--- config.mk ---
export PLATFORM = asap7
export DESIGN_NAME = icache_assoc
export DESIGN_NICKNAME = d
export VERILOG_FILES = /design/src/rtl/icache_assoc.sv
export SDC_FILE = /design/constraint.sdc
export NUM_CORES = 2
export LEC_CHECK = 0
export ABC_AREA = 1
export BUFFER_PORTS_ARGS = -buffer_cell BUFx3_ASAP7_75t_R
export CORE_ASPECT_RATIO = 0.9
export CORE_MARGIN = 1.2
export CORE_UTILIZATION = 63
export CORNER = TC
export DETAILED_ROUTE_END_ITERATION = 16
export GPL_TIMING_DRIVEN = 0
export PLACE_DENSITY_LB_ADDON = 0.15
export RECOVER_POWER = 25
export SLEW_MARGIN = 0
export SYNTH_ARGS = -nofsm -noshare
export SYNTH_HDL_FRONTEND = slang
export SYNTH_SLANG_ARGS = --single-unit
export TNS_END_PERCENT = 20
--- constraint.sdc ---
# times in ps, capacitances in fF
create_clock -name CLK -period 439 [get_ports CLK]
set_input_delay 21.95 -clock CLK [delete_from_list [all_inputs] [get_ports CLK]]
set_output_delay 21.95 -clock CLK [all_outputs]
set_load 1 [all_outputs]
--- src/rtl/icache_assoc.sv ---
// icache_assoc: set-associative instruction cache with multi-word blocks, LRU replacement, flush and hit/miss counters.
// Latency: a hit returns its word combinationally; a miss hits WORDS+1 cycles after the request with a zero-wait memory.
// Backpressure: iwait stalls the refill word by word; dropping imemREN or raising iflush aborts a refill.
module icache_assoc #(
    parameter int SETS  = 8,
    parameter int WAYS  = 2,
    parameter int WORDS = 2,
    parameter int CNT_W = 32
) (
    input  logic             CLK,
    input  logic             nRST,
    input  logic             imemREN,
    input  logic [31:0]      imemaddr,
    output logic             ihit,
    output logic [31:0]      imemload,
    input  logic             iflush,
    output logic             iREN,
    output logic [31:0]      iaddr,
    input  logic             iwait,
    input  logic [31:0]      iload,
    output logic [CNT_W-1:0] hit_count,
    output logic [CNT_W-1:0] miss_count
);

    localparam int OFF_W  = $clog2(WORDS);
    localparam int IDX_W  = $clog2(SETS);
    localparam int TAG_W  = 30 - OFF_W - IDX_W;
    localparam int OFF_WS = (OFF_W > 0) ? OFF_W : 1;
    localparam int WAY_W  = (WAYS > 1) ? $clog2(WAYS) : 1;
    // Pairwise recency matrix: bit [i*WAYS+j] (i<j) set means way i is newer than way j.
    // All-zero is a consistent order (higher way number newer), so reset needs no seeding.
    localparam int LRU_W  = WAYS * WAYS;

    typedef enum logic {
        ST_CHECK = 1'b0,
        ST_FILL  = 1'b1
    } state_t;

    state_t             r_state;
    state_t             w_next;

    logic [WAYS-1:0]    r_valid [SETS];
    logic [LRU_W-1:0]   r_lru   [SETS];
    logic [TAG_W-1:0]   r_tag   [SETS][WAYS];
    logic [31:0]        r_data  [SETS][WAYS][WORDS];
    logic [31:0]        r_buf   [WORDS];
    logic [31:0]        r_base;
    logic [WAY_W-1:0]   r_victim;
    logic [OFF_WS-1:0]  r_cnt;
    logic [CNT_W-1:0]   r_hit_cnt;
    logic [CNT_W-1:0]   r_miss_cnt;

    logic [31:0]        w_waddr;
    logic [OFF_WS-1:0]  w_off;
    logic [IDX_W-1:0]   w_idx;
    logic [TAG_W-1:0]   w_tag;
    logic [IDX_W-1:0]   w_fidx;
    logic [TAG_W-1:0]   w_ftag;
    logic               w_hit_any;
    logic [WAY_W-1:0]   w_hit_way;
    logic [31:0]        w_hit_word;
    logic [WAY_W-1:0]   w_lru_way;
    logic [WAY_W-1:0]   w_victim;
    logic               w_lookup;
    logic               w_hit;
    logic               w_miss;
    logic               w_accept;
    logic               w_last;
    logic               w_done;

    // Mark way t as the most recently used one in a set's recency matrix.
    function automatic logic [LRU_W-1:0] f_touch(input logic [LRU_W-1:0] m, input logic [WAY_W-1:0] t);
        logic [LRU_W-1:0] r;
        r = m;
        for (int i = 0; i < WAYS; i++) begin
            for (int j = i + 1; j < WAYS; j++) begin
                if (WAY_W'(i) == t) begin
                    r[i*WAYS+j] = 1'b1;
                end else if (WAY_W'(j) == t) begin
                    r[i*WAYS+j] = 1'b0;
                end
            end
        end
        return r;
    endfunction

    // True when way i was used more recently than way j.
    function automatic logic f_newer(input logic [LRU_W-1:0] m, input int i, input int j);
        if (i < j) begin
            return m[i*WAYS+j];
        end
        return !m[j*WAYS+i];
    endfunction

    assign w_waddr = imemaddr >> 2;
    assign w_off   = OFF_WS'(w_waddr & 32'(WORDS - 1));
    assign w_idx   = IDX_W'(w_waddr >> OFF_W);
    assign w_tag   = TAG_W'(w_waddr >> (OFF_W + IDX_W));
    assign w_fidx  = IDX_W'(r_base >> (OFF_W + 2));
    assign w_ftag  = TAG_W'(r_base >> (OFF_W + IDX_W + 2));

    assign w_lookup = (r_state == ST_CHECK) && imemREN && !iflush;
    assign w_hit    = w_lookup && w_hit_any;
    assign w_miss   = w_lookup && !w_hit_any;
    assign w_accept = (r_state == ST_FILL) && imemREN && !iflush && !iwait;
    assign w_last   = (32'(r_cnt) == 32'(WORDS - 1));
    assign w_done   = w_accept && w_last;

    assign hit_count  = r_hit_cnt;
    assign miss_count = r_miss_cnt;

    // Tag compare across all ways of the addressed set.
    always_comb begin
        w_hit_any  = 1'b0;
        w_hit_way  = '0;
        w_hit_word = '0;
        for (int w = 0; w < WAYS; w++) begin
            if (r_valid[w_idx][w] && (r_tag[w_idx][w] == w_tag)) begin
                w_hit_any  = 1'b1;
                w_hit_way  = WAY_W'(w);
                w_hit_word = r_data[w_idx][w][w_off];
            end
        end
    end

    // Victim choice: lowest invalid way first, otherwise the least recently used way.
    always_comb begin
        logic v_is_lru;
        logic v_inv_found;
        w_lru_way   = '0;
        w_victim    = '0;
        v_is_lru    = 1'b0;
        v_inv_found = 1'b0;
        for (int v = 0; v < WAYS; v++) begin
            v_is_lru = 1'b1;
            for (int j = 0; j < WAYS; j++) begin
                if ((j != v) && !f_newer(r_lru[w_idx], j, v)) begin
                    v_is_lru = 1'b0;
                end
            end
            if (v_is_lru) begin
                w_lru_way = WAY_W'(v);
            end
        end
        w_victim = w_lru_way;
        for (int w = 0; w < WAYS; w++) begin
            if (!v_inv_found && !r_valid[w_idx][w]) begin
                w_victim    = WAY_W'(w);
                v_inv_found = 1'b1;
            end
        end
    end

    // FSM state register.
    always_ff @(posedge CLK or negedge nRST) begin
        if (!nRST) begin
            r_state <= ST_CHECK;
        end else begin
            r_state <= w_next;
        end
    end

    // FSM next state and fetch/memory outputs.
    always_comb begin
        w_next   = r_state;
        ihit     = 1'b0;
        imemload = '0;
        iREN     = 1'b0;
        iaddr    = '0;
        case (r_state)
            ST_CHECK: begin
                if (w_hit) begin
                    ihit     = 1'b1;
                    imemload = w_hit_word;
                end else if (w_miss) begin
                    w_next = ST_FILL;
                end
            end
            ST_FILL: begin
                if (iflush || !imemREN) begin
                    w_next = ST_CHECK;
                end else begin
                    iREN  = 1'b1;
                    iaddr = r_base + (32'(r_cnt) << 2);
                    if (!iwait && w_last) begin
                        w_next = ST_CHECK;
                    end
                end
            end
            default: w_next = ST_CHECK;
        endcase
    end

    // Valid/LRU bookkeeping, refill control registers and performance counters.
    always_ff @(posedge CLK or negedge nRST) begin
        if (!nRST) begin
            for (int s = 0; s < SETS; s++) begin
                r_valid[s] <= '0;
                r_lru[s]   <= '0;
            end
            r_base     <= '0;
            r_victim   <= '0;
            r_cnt      <= '0;
            r_hit_cnt  <= '0;
            r_miss_cnt <= '0;
        end else if (iflush) begin
            for (int s = 0; s < SETS; s++) begin
                r_valid[s] <= '0;
                r_lru[s]   <= '0;
            end
            r_cnt <= '0;
        end else begin
            if (w_hit) begin
                r_lru[w_idx] <= f_touch(r_lru[w_idx], w_hit_way);
                r_hit_cnt    <= r_hit_cnt + 1'b1;
            end
            if (w_miss) begin
                r_base   <= imemaddr & ~32'(WORDS * 4 - 1);
                r_victim <= w_victim;
                r_cnt    <= '0;
            end
            if (w_accept) begin
                r_cnt <= w_last ? '0 : r_cnt + 1'b1;
            end
            if (w_done) begin
                r_valid[w_fidx][r_victim] <= 1'b1;
                r_lru[w_fidx]             <= f_touch(r_lru[w_fidx], r_victim);
                r_miss_cnt                <= r_miss_cnt + 1'b1;
            end
        end
    end

    // Refill words collect in a side buffer so an aborted fill never disturbs the victim line.
    always_ff @(posedge CLK) begin
        if (w_accept) begin
            r_buf[r_cnt] <= iload;
        end
        if (w_done) begin
            r_tag[w_fidx][r_victim] <= w_ftag;
            for (int k = 0; k < WORDS; k++) begin
                r_data[w_fidx][r_victim][k] <= (OFF_WS'(k) == r_cnt) ? iload : r_buf[k];
            end
        end
    end

endmodule

==> metrics.cfg <==
[detailed_routing]
num_vias=93700
via_per_inst=9.31
wire_per_inst_um=4.25
ant_nets=0
wl_m3_mm=19.3
drt-initial-drc-count=2646
drc=0
wl_m4_mm=8.56
dr.pass1.iters=6
wl_m2_mm=11.2
wl_mm=42.8

[final_layout]
multi_input_area_sq_um=581
layout.nets=9694
final_common_cell=NOR2x1
diodes=0
drive_above_1_share_pct=20.4
final_cell_mix=NOR2x1, AO21x1, DFFHQNx1
area_delta_synth_final_pct=10.3
stdcell_count=10100
n_fill_cell=9146
design_area_sq_mm=0.00126
regArea_sq_um=484

[grt]
grt_remaining_overflow=0
grt_pass1_wl_mm=56.4
grt_max_degree=49
grt_pass1_vias=77200
grt_use_total_pct=24.2

[critical_path]
cp.required_ps=417
path_class=in2out
end_kind=output port
crit_path_start_kind=primary input
r2r-end=r_tag[5][36]
r2r-start=r_state
worst-r2r-cell-count=10
arrival_ps=546
startpoint=imemaddr[3]
endpoint=imemload[23]
rrSetupSlack_ps=-55
worst-path-max-fanout=10

[cts]
clkTransAtPathRegs_ps=18
cts_root_buf=BUFx16f
cts_buffers=84
cts_tree=done
clock_path_buffers=3
htree_num_levels=3
cts.sinks=1624
clkLatencyLatePin_ps=109

[outcome]
violations=setup timing
status=finished with violations

[power_and_ir_drop]
cellPowerDensity_mw_per_mm2=7780
p_leak_nw=1170
max-vdd-ir-drop_mv=5.05

[logic_synthesis]
synthFlopType=DFFHQNx1
synth_area_sq_mm=0.00114
ys_ff_latch=1624
async_reset_ff_share_pct=7.39
yosysUniqueCellTypes=45
yosysSeqAreaShare_pct=42.4
synth_cells=8870
avgSynthCellArea_sq_um=0.129
yosys_warnings=1

[placement]
port_buffers=185
hpwl_mm=29.7
dp.cells=9548
gp_congestion=0.715
place_area_sq_mm=0.00117

[timing]
drv_slew=0
slew_headroom_pct=17.4
hold_violations=0
worst_slack_ps=-129
setup-tns-final_ps=-45660
skew_ps=14.9
finalSetupViolations=1588
rsz0062_at_grt=yes
post-route-period-util_pct=129
fmax_mhz=1760
tightest_slew_ps=264
whs_ps=10.7
period_minus_slack_ps=568

[die]
core-area_sq_mm=0.00179
rows=148
die_y_um=42.8
io_pins=199
die-area_sq_mm=0.00202
fp.dieW_um=47.3
initial_utilization_pct=63.8

[hold_path]
hold_class=in2reg

[flow_run]
drv_cap=0

-- critical path: stages --
cell and delay, ps:
BUFx6f 16, INVx4 15, BUFx6f 26, BUFx4f 38
BUFx6f 35, BUFx3 36, NOR2x1 35, BUFx4f 43
BUFx3 44, BUFx3 50, NAND2x1 19, AND5x1 38
AO21x1 28, AO21x1 28, AOI21x1 21, BUFx3 24
-- worst min-delay path by stage --
stage	startpoint	end	slack, ps	depth (start not counted)
after global placement	iload[31]	r_buf[1][31]	50	2
after detailed placement	nRST	miss_count[16]	41	1
after CTS	iload[8]	r_buf[1][8]	0.2	6
final	iwait	r_state	11	7
after global routing	imemaddr[7]	r_base[7]	9	5
after floorplan	nRST	hit_count[0]	0.8	0
-- layer usage --
layer / up-vias / global-route usage (%) / share of wire, %
M1: 30600 / - / -
M2: 49600 / 48.8 / 26
M3: 11300 / 46.9 / 45
M4: 1925 / 12.5 / 20
M5: 205 / 11.5 / 8.1
M6: 14 / 0.123 / 0.53
M7: - / 0 / 0.026
-- power by group --
| part | total, mW | internal [mW] | switching, mW |
|---|---|---|---|
| registers | 4.49 | 4.41 | 0.0711 |
| clock network | 4.05 | 2.41 | 1.65 |
| logic | 1.25 | 0.473 | 0.778 |
-- stage by stage --
step | power (mW) | worst slack [ps] | utilization [%]
2_1_floorplan | 5.46 | 24.6 | -
3_3_place_gp | 5.75 | -297 | 65.6
3_5_place_dp | 5.76 | -297 | 65.6
4_1_cts | 9.68 | -117 | 70.0
5_1_grt | 9.85 | -130 | 70.4
6_report | 9.79 | -129 | 70.4
-- synth_stat cells, drive strengths merged (106+ instances only) --
library cell  number  area, sq um
DFFHQN          1504          439
INV              582         25.6
AOI21            145         16.9
DFFASRHQN        120         45.5
NAND2            535         47.1
AO21            1760          154
NOR2            2062          181
OAI21            118         13.8
OR3              217         19.0
AND2             128         11.2
NAND3            141         22.6
BUF              681         52.6
OA21             106         10.8
OA22             138         20.1
-- flip-flops by register name, summed over array words and instances (netlist names) --
name and count:
r_buf 64, r_victim 1, r_state 1, r_tag 416, r_lru 8, r_data 1024, hit_count 32, r_valid 16
r_base 29, miss_count 32, r_cnt 1
-- layout make-up --
| type | count | area share [%] |
|---|---|---|
| inverter | 582 | 2.06 |
| timing repair buffer | 551 | 3.54 |
| sequential | 1624 | 38.5 |
| tap | 371 | 0.860 |
| multi-input combinational | 5981 | 46.2 |
| clock buffer | 135 | 3.74 |
| clock inverter | 21 | 0.207 |
| tie | 122 | 0.424 |
| buffer | 679 | 4.54 |
-- kinds of logic after synthesis --
| group | count (synthesis) | share of synthesized area (%) |
|---|---|---|
| xor gates and xnor gates | 73 | 1.03 |
| and+or+nand+nor | 3358 | 27.3 |
| DFF | 1624 | 42.4 |
| buffers and inverters | 1263 | 6.86 |
| other | 2 | 0.00767 |
| AOI/OAI and AO/OA | 2550 | 22.4 |
-- what timing repair did --
action,4_1_cts,5_1_grt
hold buffers,282,0
gates resized for setup,173,110
hold endpoints to repair,240,0
setup buffers,34,37
pin swaps,32,14
cloned,4,8
setup endpoints to repair,1561,691
No activity file was read; power rests on OpenSTA's default activity.
